$ cat config.mk
export PLATFORM = asap7
export DESIGN_NAME = smaqa_stream_ctrl
export DESIGN_NICKNAME = d
export VERILOG_FILES = /design/src/rtl/smaqa_pkg.sv /design/src/rtl/smaqa_dot4.sv /design/src/rtl/smaqa_stream_ctrl.sv
export SDC_FILE = /design/constraint.sdc
export NUM_CORES = 1
export LEC_CHECK = 0
export BUFFER_PORTS_ARGS = -buffer_cell BUFx3_ASAP7_75t_R
export CORE_MARGIN = 1
export CORE_UTILIZATION = 40
export CORNER = WC
export DETAILED_ROUTE_END_ITERATION = 12
export GPL_TIMING_DRIVEN = 0
export PLACE_DENSITY_LB_ADDON = 0.25
export SYNTH_ARGS = -nofsm -noshare
export SYNTH_HDL_FRONTEND = slang
export SYNTH_SLANG_ARGS = --single-unit
export TNS_END_PERCENT = 100
$ cat constraint.sdc
# times in ps, capacitances in fF
create_clock -name clk_i -period 4020 [get_ports clk_i]
set_input_delay 603 -clock clk_i [delete_from_list [all_inputs] [get_ports clk_i]]
set_output_delay 603 -clock clk_i [all_outputs]
set_load 3 [all_outputs]
$ cat src/rtl/smaqa_pkg.sv
// smaqa_pkg: shared op/state encodings and field layout for the packed-int8 MAC sequencer
package smaqa_pkg;
  typedef enum logic [1:0] {
    OP_CLR  = 2'd0,
    OP_LOAD = 2'd1,
    OP_ACC  = 2'd2,
    OP_READ = 2'd3
  } smaqa_op_t;
  typedef enum logic [1:0] {
    ST_EMPTY,
    ST_FILLED,
    ST_STREAMING
  } smaqa_state_t;
  localparam int LANES = 4;
  localparam int LANE_W = 8;
  localparam int READ_CNT_LSB = 0;
  localparam int READ_RD_LSB = 8;
endpackage

$ cat src/rtl/smaqa_dot4.sv
// smaqa_dot4: 4-lane u8 x s8 dot product plus 32-bit addend, mod 2^32
module smaqa_dot4 import smaqa_pkg::*; (
  input  logic [31:0] weight,
  input  logic [31:0] act,
  input  logic [31:0] addend,
  output logic [31:0] sum
);
  logic [31:0] prod [LANES];
  for (genvar k = 0; k < LANES; k++) begin : g_lane
    // weight byte zero-extends, activation byte sign-extends; low 32 bits of the product are exact
    assign prod[k] = 32'(weight[k*LANE_W +: LANE_W]) * 32'(signed'(act[k*LANE_W +: LANE_W]));
  end
  always_comb begin
    sum = addend;
    for (int i = 0; i < LANES; i++) sum = sum + prod[i];
  end
endmodule

$ cat src/rtl/smaqa_stream_ctrl.sv
// smaqa_stream_ctrl: weight buffer, read/write pointers and 1-entry result register
// sequencing CLR/LOAD/ACC/READ ops for the packed-int8 MAC path.
module smaqa_stream_ctrl import smaqa_pkg::*; #(
  parameter int XLEN = 32,
  parameter int DEPTH = 16,
  parameter int TRANS_ID_BITS = 3
) (
  input  logic                     clk_i,
  input  logic                     rst_ni,
  input  logic                     valid_i,
  output logic                     ready_o,
  input  smaqa_op_t                op_i,
  input  logic [TRANS_ID_BITS-1:0] trans_id_i,
  input  logic [XLEN-1:0]          operand_a_i,
  input  logic [XLEN-1:0]          operand_c_i,
  output logic                     valid_o,
  input  logic                     out_ready_i,
  output logic [XLEN-1:0]          result_o,
  output logic [TRANS_ID_BITS-1:0] trans_id_o,
  output logic                     err_o,
  output logic [$clog2(DEPTH):0]   count_o
);
  localparam int PW = $clog2(DEPTH);
  smaqa_state_t state_q, state_d;
  logic [PW:0] wr_q, wr_d;
  logic [PW-1:0] rd_q, rd_d;
  logic [XLEN-1:0] wbuf [DEPTH];
  logic [XLEN-1:0] res_d;
  logic err_d, accept, full, wrap;
  logic [31:0] dot;
  assign ready_o = !valid_o || out_ready_i;
  assign accept = valid_i && ready_o;
  assign full = wr_q == (PW+1)'(DEPTH);
  assign wrap = ({1'b0, rd_q} + 1'b1) == wr_q;
  assign count_o = wr_q;
  smaqa_dot4 u_dot (
    .weight (wbuf[rd_q][31:0]),
    .act    (operand_a_i[31:0]),
    .addend (operand_c_i[31:0]),
    .sum    (dot)
  );
  always_comb begin
    state_d = state_q;
    wr_d = wr_q;
    rd_d = rd_q;
    res_d = '0;
    err_d = 1'b0;
    if (accept) begin
      case (op_i)
        OP_CLR: begin
          state_d = ST_EMPTY;
          wr_d = '0;
          rd_d = '0;
        end
        OP_LOAD: begin
          wr_d = full ? wr_q : wr_q + 1'b1;
          state_d = (state_q == ST_EMPTY) ? ST_FILLED : state_q;
          res_d = XLEN'(wr_d);
          err_d = full;
        end
        OP_ACC: begin
          if (state_q == ST_EMPTY) begin
            res_d = operand_c_i;
            err_d = 1'b1;
          end else begin
            res_d = XLEN'(signed'(dot));
            rd_d = wrap ? '0 : rd_q + 1'b1;
            state_d = wrap ? ST_FILLED : ST_STREAMING;
          end
        end
        OP_READ: res_d = (XLEN'(rd_q) << READ_RD_LSB) | (XLEN'(wr_q) << READ_CNT_LSB);
      endcase
    end
  end
  always_ff @(posedge clk_i or negedge rst_ni) begin
    if (!rst_ni) begin
      state_q <= ST_EMPTY;
      wr_q <= '0;
      rd_q <= '0;
      valid_o <= 1'b0;
      result_o <= '0;
      trans_id_o <= '0;
      err_o <= 1'b0;
    end else begin
      state_q <= state_d;
      wr_q <= wr_d;
      rd_q <= rd_d;
      if (accept) begin
        valid_o <= 1'b1;
        result_o <= res_d;
        trans_id_o <= trans_id_i;
        err_o <= err_d;
      end else if (out_ready_i) begin
        valid_o <= 1'b0;
      end
    end
  end
  always_ff @(posedge clk_i) begin
    if (accept && op_i == OP_LOAD && !full) wbuf[wr_q[PW-1:0]] <= operand_a_i;
  end
endmodule

==> run_results.csv, run 1 <==
group,metric,value,unit
sta,layout_worst_path_cycle_share,73.8,%
global_route,globalRouteTotalUtil,12.8,%
sta,period_needed,2967,ps
clock_network,clk_transition_reported_paths,24,ps
logic_synthesis,post_synth_num_cell_types,48,
floorplan,placeableCoreArea,1350,sq um
global_route,grt_pass1_wl,23000,microns
clock_network,cts_buffers,36,
sta,tns,0,ps
logic_synthesis,ys_seq_area_share,30.8,%
placement,port_buffers,107,
clock_network,clk_latency,148,ps
clock_network,ctsRootBufferMaster,"BUFx8",
finish,finish.net_count,4987,
finish,final-seq-area,167,sq um
detailed_routing,num_vias,40336,
finish,final_layout_size_suffix_gt1_share,31.7,%
global_route,global_route.overflow_total,0,
sta,max_clock_freq,337,MHz
critical_path,worst-endpoint-arrival,3069,ps
sta,grt_setup_unrepaired,"no",
floorplan,num_io_pins,116,
floorplan,row_count,136,
finish,multi_input_comb_area,326,sq um
critical_path,rrSetupSlack,1053,ps
clock_network,cts.sinks,560,
detailed_routing,drt_wl_total,16700,microns
finish,antenna_cells,0,
clock_network,cts-htree-levels,2,
critical_path,cp-start-kind,"flip-flop",
worst_hold_path,timing.hold.worst.start,"trans_id_o[2]",
critical_path,timing.critical_path.fanout_max,10,
global_route,vias_in_the_first_global_route,33982,
critical_path,cpMaxStageDelayCell,"FAx1",
critical_path,timing.setup.critical_path_class,"flip-flop to flip-flop",
worst_hold_path,worst_hold_path_type,"flip-flop to flip-flop",
floorplan,die_w,38.9,microns
floorplan,floorplan.initialDensity,40.3,%
logic_synthesis,yosys_warning_count,1,
placement,post-dp-hpwl,12500,microns
clock_network,ctsResizeCount,0,
worst_hold_path,hold-path-endpoint,"trans_id_o[2]",
floorplan,die_y,38.9,microns
detailed_routing,detail_route_antenna_nets,0,
sta,timing.final.hold_violations,0,
logic_synthesis,mappedNetlistArea,544,sq um
logic_synthesis,syn_area_per_cell,0.122,sq um
sta,transition_time_of_the_tightest_slew_check_pin,251,ps
outcome,outcome,"complete, no violations",
run,maxCapViolations,0,
placement,globalplace.congestion,0.632,
worst_hold_path,worst_hold_path_cell_count,2,
critical_path,critical_path_required,4122,ps
logic_synthesis,synth_async_sr_flop_share,8.57,%
critical_path,critical_path.reg2reg.startpoint,"rd_q[0]",
sta,timing.clock.skew,19.2,ps
clock_network,post-cts-setup-buffer-count,0,
sta,worst_case_headroom_to_the_max_slew_limit,21.4,%
clock_network,holdBufCountCts,0,
clock_network,tritoncts_clock_tree,"built",
clock_network,cts_buffer_depth,3,
floorplan,die-area,1510,sq um
critical_path,crit-reg2reg-capture,"result_o[30]",
detailed_routing,drc,0,
detailed_routing,dr.first_iter.drc_count,952,
finish,area_delta_synth_final,7.08,%
logic_synthesis,post_synth_inst_count,4479,
detailed_routing,drt_pass1_iterations,4,
critical_path,crit_start,"rd_q[0]",
logic_synthesis,synth_area_leaders,"DFFHQNx1 (27%), AO21x1 (11%), FAx1 (9.0%)",
critical_path,crit_path_end_kind,"flip-flop",
detailed_routing,drt-vias-per-instance,8.00,
logic_synthesis,yosysTopAreaCell,"DFFHQNx1",
global_route,grt_start_max_net_pins,49,
finish,filler_cell_count,6965,
critical_path,critical_path.max_stage_delay,141,ps
sta,setup_violations,0,
detailed_routing,avgRoutedWirePerCell,3.30,microns
critical_path,worst_r2r_path_depth,49,
logic_synthesis,share_of_yosys_cell_area_claimed_by_the_top_area_cell_type,27.4,%
sta,slew_violations,0,
logic_synthesis,postSynthRegisterBits,560,
logic_synthesis,synth_flop_cell,"DFFHQNx1",
-- state kept, by name, indices dropped and copies added, names as in the netlist --
signal / count
count_o: 5
err_o: 1
rd_q: 4
result_o: 32
state_q: 2
trans_id_o: 3
valid_o: 1
wbuf: 512
-- critical path, delay by kind of cell (launching register included) --
family	cells	cell delay (ps)
adder cells (fa/ha/maj)	12	865
buffers and inverters	14	813
AO/OA/AOI/OAI	14	653
XOR/XNOR	4	241
AND/OR/NAND/NOR	5	184
flip-flops	1	126
-- cell usage after synthesis (all sizes together) (3+ instances only) --
library cell	n
AND2	299
AND3	62
AND4	5
AO21	698
AO22	15
AO221	17
AO32	20
AOI21	20
BUF	353
DFFASRHQN	48
DFFHQN	512
FA	241
INV	543
MAJ	75
NAND2	297
NAND3	5
NOR2	558
NOR3	3
OA21	77
OA211	207
OA22	9
OA31	4
OAI21	42
OR2	59
OR3	67
OR4	7
XNOR2	172
XOR2	49
-- metal layers --
| metal | vias up | GRT usage, % | wire, microns |
|---|---|---|---|
| M7 | - | 0 | 0 |
| M2 | 22983 | 29.6 | 6090 |
| M1 | 14122 | - | - |
| M4 | 269 | 4.42 | 2080 |
| M6 | 2 | 0.0808 | 14 |
| M5 | 8 | 2.06 | 399 |
| M3 | 2952 | 26.2 | 8060 |
-- how the worst max path moves through the flow --
stage                   end  depth (start not counted)
3_3_place_gp   result_o[30]                         48
4_1_cts        result_o[30]                         49
3_5_place_dp   result_o[30]                         49
5_1_grt        result_o[30]                         49
2_1_floorplan  result_o[30]                         37
6_report       result_o[30]                         49
-- layout by cell type (no fill, tap or decap), types with 62 or more instances in the layout --
master      n
AND2x2    298
AND3x1     62
AO21x1    697
BUFx2     334
BUFx3     122
DFFHQNx1  512
FAx1      241
INVx1     539
MAJx2      75
NAND2x1   296
NOR2x1    558
OA211x2   207
OA21x2     77
OR3x1      65
XNOR2x2   169
-- through the flow --
step                area [sq um]  instances  util [%]  setup slack, ps  hold slack, ps
finish                       583       5041      43.1             1053             103
global route                 583       5041      43.1              982             105
CTS                          583       5041      43.1             1087             103
detailed placement           566       4976      41.9             1105             103
global placement             566       4974      41.8              928             103
floorplan                    546       4526         -             1302             102
-- kinds of logic (layout without fill, tap and decap cells) --
family	count (synthesis)	in the layout	share of synthesized area, %
other	1	48	0.00803
flip-flops	560	560	30.8
buffers and inverters	896	1070	9.31
AO/OA/AOI/OAI	1121	1121	20.5
adder cells (fa/ha/maj)	316	316	10.8
XOR/XNOR	221	221	6.52
AND/OR/NAND/NOR	1364	1364	22.1
-- layout make-up --
type / count / share of cell area, %
buffer: 353 / 4.61
sequential: 560 / 28.7
timing repair buffer: 109 / 1.69
inverter: 543 / 4.08
tap: 341 / 1.71
clock inverter: 8 / 0.328
tie: 48 / 0.360
multi-input combinational: 3022 / 56.0
clock buffer: 57 / 2.53
Power of run 1 is not shown: default switching activity piles up to over one toggle a cycle in this logic, so the estimate is an artifact.
==> run 2, diff against run 1 <==
==> constraint.sdc (replaced) <==
# times in ps, capacitances in fF
create_clock -name clk_i -period 2930 [get_ports clk_i]
set_input_delay 439.5 -clock clk_i [delete_from_list [all_inputs] [get_ports clk_i]]
set_output_delay 439.5 -clock clk_i [all_outputs]
set_load 3 [all_outputs]
==> run_results.csv, run 2 (synthesis results as in run 1) <==
group,metric,value,unit
outcome,outcome,"complete, no violations",
detailed_routing,drc,0,
global_route,grt_start_max_net_pins,49,
detailed_routing,avgRoutedWirePerCell,3.29,microns
clock_network,cts_buffer_depth,3,
clock_network,cts.sinks,560,
global_route,grt_pass1_wl,23000,microns
clock_network,ctsRootBufferMaster,"BUFx8",
placement,port_buffers,107,
sta,max_clock_freq,348,MHz
finish,antenna_cells,0,
sta,layout_worst_path_cycle_share,98.0,%
critical_path,worst-endpoint-arrival,2973,ps
sta,fin_hold_ws,103,ps
clock_network,clk_transition_reported_paths,24,ps
critical_path,critical_path.max_stage_delay,123,ps
placement,place.detailed.instances,4976,
floorplan,row_count,136,
clock_network,cts_buffers,36,
sta,transition_time_of_the_tightest_slew_check_pin,256,ps
detailed_routing,drt-vias-per-instance,8.01,
critical_path,critical_path_buf_inv_count,14,
placement,post-dp-hpwl,12500,microns
finish,final_core_util,43.2,%
global_route,globalRouteTotalUtil,12.8,%
placement,globalplace.congestion,0.632,
detailed_routing,detail_route_antenna_nets,0,
clock_network,holdBufCountCts,0,
sta,slew_violations,0,
clock_network,cts-htree-levels,2,
detailed_routing,num_vias,40497,
floorplan,die-area,1510,sq um
detailed_routing,dr.first_iter.drc_count,877,
global_route,vias_in_the_first_global_route,33989,
sta,timing.clock.skew,18.8,ps
floorplan,floorplan.initialDensity,40.3,%
critical_path,cp_top_family,"adder cells",
detailed_routing,drt_pass1_iterations,6,
critical_path,critical_path_required,3032,ps
sta,worst_case_headroom_to_the_max_slew_limit,20.1,%
finish,area_delta_synth_final,7.28,%
sta,period_needed,2870,ps
floorplan,die_w,38.9,microns
worst_hold_path,worst_hold_path_type,"flip-flop to flip-flop",
critical_path,timing.setup.critical_path_class,"flip-flop to flip-flop",
clock_network,tritoncts_clock_tree,"built",
finish,finalInstanceArea,584,sq um
finish,largest_register_ffs,512,
clock_network,clk_latency,148,ps
finish,layoutNonFillerInstCount,5054,
global_route,global_route.overflow_total,0,
sta,timing.final.hold_violations,0,
floorplan,num_io_pins,116,
critical_path,cpMaxStageDelayCell,"FAx1",
critical_path,timing.critical_path.fanout_max,10,
finish,mostFrequentLayoutCell,"AO21x1",
critical_path,crit_path_end_kind,"flip-flop",
detailed_routing,drt_wl_total,16700,microns
floorplan,placeableCoreArea,1350,sq um
critical_path,cp-start-kind,"flip-flop",
critical_path,timing.critical_path.mode_cell,"MAJx2",
floorplan,die_y,38.9,microns
placement,placement.cell_area,566,sq um
finish,finish.net_count,5000,
finish,most-common-layout-cells,"AO21x1 (697), NOR2x1 (558), INVx1 (539), DFFHQNx1 (512), BUFx2 (338)",
run,maxCapViolations,0,
sta,setup_violations,0,
finish,final_layout_size_suffix_gt1_share,31.9,%
==> run 2: cell count changes in the layout (fill, tap and decap cells not counted), sizes merged <==
cell,change
BUF,+13
==> run 2: tightest hold or removal path: stages, from the launching register on <==
cell         delay [ps]
DFFASRHQNx1          78
INVx1                17
AO21x1               32
==> run 2: cell type report <==
class                           instances  area, sq um
Inverter                              543         23.8
Sequential cell                       560          167
Multi-Input combinational cell       3022          326
Clock buffer                           57         14.7
Tap cell                              341         9.94
Clock inverter                          8         1.91
Fill cell                            6972          768
Timing Repair Buffer                  123         11.0
Tie cell                               48         2.10
Buffer                                352         26.9
==> run 2: layer usage <==
metal  up-vias  part of all wire, %  global-route usage (%)  wire [microns]
M7           -                    0                       0               0
M6           0                0.090                  0.0808              15
M5           8                  2.4                    2.06             398
M4         263                   12                    4.42            2070
M3        2996                   48                    26.2            8070
M2       23082                   37                    29.6            6110
M1       14148                    -                       -               -
==> run 2: stage by stage <==
stage	worst slack [ps]	TNS (ps)
2_1_floorplan	221	0
3_5_place_dp	14.9	0
3_3_place_gp	-162	-527
4_1_cts	6.48	0
5_1_grt	-4.76	-4.76
6_report	59.5	0
==> run 2: final timing paths <==
path | from | to | slack, ps | cells past startpoint
worst max-delay path | rd_q[1] | result_o[30] | 60 | 49
worst min-delay path | trans_id_o[2] | trans_id_o[2] | 103 | 2
worst max register to register | rd_q[1] | result_o[30] | 60 | 49
worst min register to register | trans_id_o[2] | trans_id_o[2] | 103 | 2
max in group asynchronous | rst_ni | rd_q[0] | 2520 | 1
min in group asynchronous | rst_ni | result_o[29] | 339 | 1
==> run 2: what timing repair did <==
action,CTS,global route
endpoints found under the setup margin,1,5
setup buffers,1,13
pin swaps,1,9
resized for setup,0,3
Power of run 2 is left out for the same reason.
==> run 3, diff against run 2 <==
--- a/config.mk
+++ b/config.mk
@@ -5,6 +5,7 @@
 export SDC_FILE = /design/constraint.sdc
 export NUM_CORES = 1
 export LEC_CHECK = 0
+export ABC_AREA = 1
 export BUFFER_PORTS_ARGS = -buffer_cell BUFx3_ASAP7_75t_R
 export CORE_MARGIN = 1
 export CORE_UTILIZATION = 40
==> run_results.csv, run 3 <==
group,metric,value,unit
outcome,outcome,"complete, no violations",
floorplan,die_w,38.4,microns
critical_path,worst-endpoint-arrival,2784,ps
critical_path,rrSetupSlack,257,ps
floorplan,num_io_pins,116,
detailed_routing,num_vias,39943,
placement,post-dp-hpwl,12400,microns
sta,layout_worst_path_cycle_share,91.2,%
clock_network,post-cts-setup-buffer-count,0,
detailed_routing,avgRoutedWirePerCell,3.41,microns
clock_network,clk_transition_reported_paths,24,ps
detailed_routing,drt_wl_total,16700,microns
critical_path,critical_path_required,3041,ps
logic_synthesis,yosysTopAreaCell,"DFFHQNx1",
finish,filler_cell_count,6682,
critical_path,crit_path_end_kind,"flip-flop",
floorplan,die-area,1470,sq um
logic_synthesis,postSynthRegisterBits,560,
clock_network,ctsResizeCount,0,
floorplan,placeableCoreArea,1310,sq um
finish,largest_register_ffs,512,
critical_path,cp-start-kind,"flip-flop",
clock_network,cts_buffer_depth,3,
placement,placement.cell_area,551,sq um
global_route,globalRouteTotalUtil,13.3,%
sta,setup_violations,0,
finish,mostFrequentLayoutCell,"AO21x1",
clock_network,holdBufCountCts,0,
clock_network,tritoncts_clock_tree,"built",
run,maxCapViolations,0,
finish,antenna_cells,0,
sta,max_clock_freq,374,MHz
sta,timing.final.hold_violations,0,
clock_network,cts.sinks,560,
logic_synthesis,mappedNetlistArea,529,sq um
finish,finish.net_count,4855,
detailed_routing,drc,0,
critical_path,cpMaxStageDelayCell,"FAx1",
logic_synthesis,synth_flop_cell,"DFFHQNx1",
sta,grt_setup_unrepaired,"no",
critical_path,timing.critical_path.fanout_max,15,
critical_path,timing.critical_path.mode_cell,"INVx1",
global_route,global_route.overflow_total,0,
sta,worst_case_headroom_to_the_max_slew_limit,18.5,%
global_route,grt_start_max_net_pins,49,
detailed_routing,dr.first_iter.drc_count,889,
worst_hold_path,worst_hold_path_type,"flip-flop to flip-flop",
logic_synthesis,ys_seq_area_share,31.7,%
sta,transition_time_of_the_tightest_slew_check_pin,261,ps
logic_synthesis,synth_most_common_cell,"AO21x1",
critical_path,timing.setup.critical_path_class,"flip-flop to flip-flop",
logic_synthesis,synth_async_sr_flop_share,8.57,%
sta,tns,0,ps
clock_network,cts-htree-levels,2,
logic_synthesis,post_synth_num_cell_types,47,
finish,most-common-layout-cells,"AO21x1 (844), NOR2x1 (775), INVx1 (515), DFFHQNx1 (512), BUFx2 (288)",
clock_network,ctsRootBufferMaster,"BUFx8",
finish,final_layout_size_suffix_gt1_share,23.7,%
detailed_routing,drt-vias-per-instance,8.15,
placement,port_buffers,107,
floorplan,die_y,38.4,microns
logic_synthesis,synth.cells.most_frequent,"AO21x1 (844), NOR2x1 (775), INVx1 (516)",
logic_synthesis,post_synth_inst_count,4346,
critical_path,critical_path.max_stage_delay,164,ps
clock_network,cts_buffers,35,
sta,timing.clock.skew,19.9,ps
finish,area_delta_synth_final,7.14,%
placement,globalplace.congestion,0.641,
detailed_routing,detail_route_antenna_nets,0,
floorplan,row_count,134,
global_route,grt_pass1_wl,23200,microns
detailed_routing,drt_pass1_iterations,6,
finish,final_core_util,43.2,%
floorplan,floorplan.initialDensity,40.3,%
sta,period_needed,2673,ps
logic_synthesis,syn_area_per_cell,0.122,sq um
finish,finalInstanceArea,567,sq um
clock_network,clk_latency,149,ps
global_route,vias_in_the_first_global_route,34134,
logic_synthesis,yosys_warning_count,1,
logic_synthesis,synth_area_leaders,"DFFHQNx1 (28%), AO21x1 (14%), NOR2x1 (13%)",
logic_synthesis,share_of_yosys_cell_area_claimed_by_the_top_area_cell_type,28.2,%
sta,slew_violations,0,
-- run 3: cell count changes after synthesis, moves of 18 or more --
cell     change
AO21x1     +146
XOR2x2      +85
OA211x2    -147
OA21x2     +105
AND2x2     -123
AOI21x1     +44
OR2x2       -51
XNOR2x2    -140
MAJx2       -70
NAND2x1    -143
AO221x1     +18
NOR2x1     +217
BUFx2       -45
INVx1       -24
-- run 3: logic make-up after synthesis --
group | synth area share, %
xor gates and xnor gates | 5.04
buffers and inverters | 8.53
other | 0.00827
AOI/OAI and AO/OA | 24.6
and+or+nand+nor | 20.7
adders and majority gates | 9.42
DFF | 31.7
-- run 3: area by class of cell --
cell class	count	area (sq um)	area share, %
inverters	522	23.1	4.07
well taps	336	9.80	1.73
tie cells	48	2.10	0.370
repair buffers	111	10.1	1.78
flip-flops and latches	560	167	29.6
clock inverters	7	2.19	0.386
plain buffers	295	22.0	3.89
clock buffers	55	13.7	2.41
multi-input cells	2968	316	55.8
-- run 3: final timing paths --
kind | start | end | cells past startpoint
worst max-delay path | rd_q[0] | result_o[26] | 49
worst min-delay path | result_o[25] | result_o[25] | 1
worst max register to register | rd_q[0] | result_o[26] | 49
worst min register to register | result_o[25] | result_o[25] | 1
max in group asynchronous | rst_ni | rd_q[1] | 1
min in group asynchronous | rst_ni | result_o[16] | 1
-- run 3: metal layers --
layer | part of all wire (%) | routed length (microns) | track usage (%) | vias to the layer above
M7 | 0 | 0 | 0 | -
M6 | 0.054 | 9 | 0 | 0
M5 | 2.5 | 415 | 2.22 | 6
M4 | 12 | 2040 | 3.70 | 239
M3 | 49 | 8260 | 27.8 | 3023
M2 | 36 | 6000 | 31.0 | 22880
M1 | - | - | - | 13795
-- run 3: critical path: cells and delay by family, from the launching register on --
family                   cells  cell delay [ps]
XOR/XNOR                     1               48
AO/OA/AOI/OAI               13              587
adder cells (fa/ha/maj)      7              626
buffers and inverters       17              745
flip-flops                   1               98
AND/OR/NAND/NOR             11              480
-- run 3: metrics by stage --
step           hold slack (ps)  instances  worst slack [ps]
2_1_floorplan             79.6       4393               569
3_3_place_gp              83.1       4836               108
3_5_place_dp              83.4       4840               281
4_1_cts                   83.1       4902               280
5_1_grt                   85.3       4902               168
6_report                  82.7       4902               257
Power of run 3 is left out for the same reason.
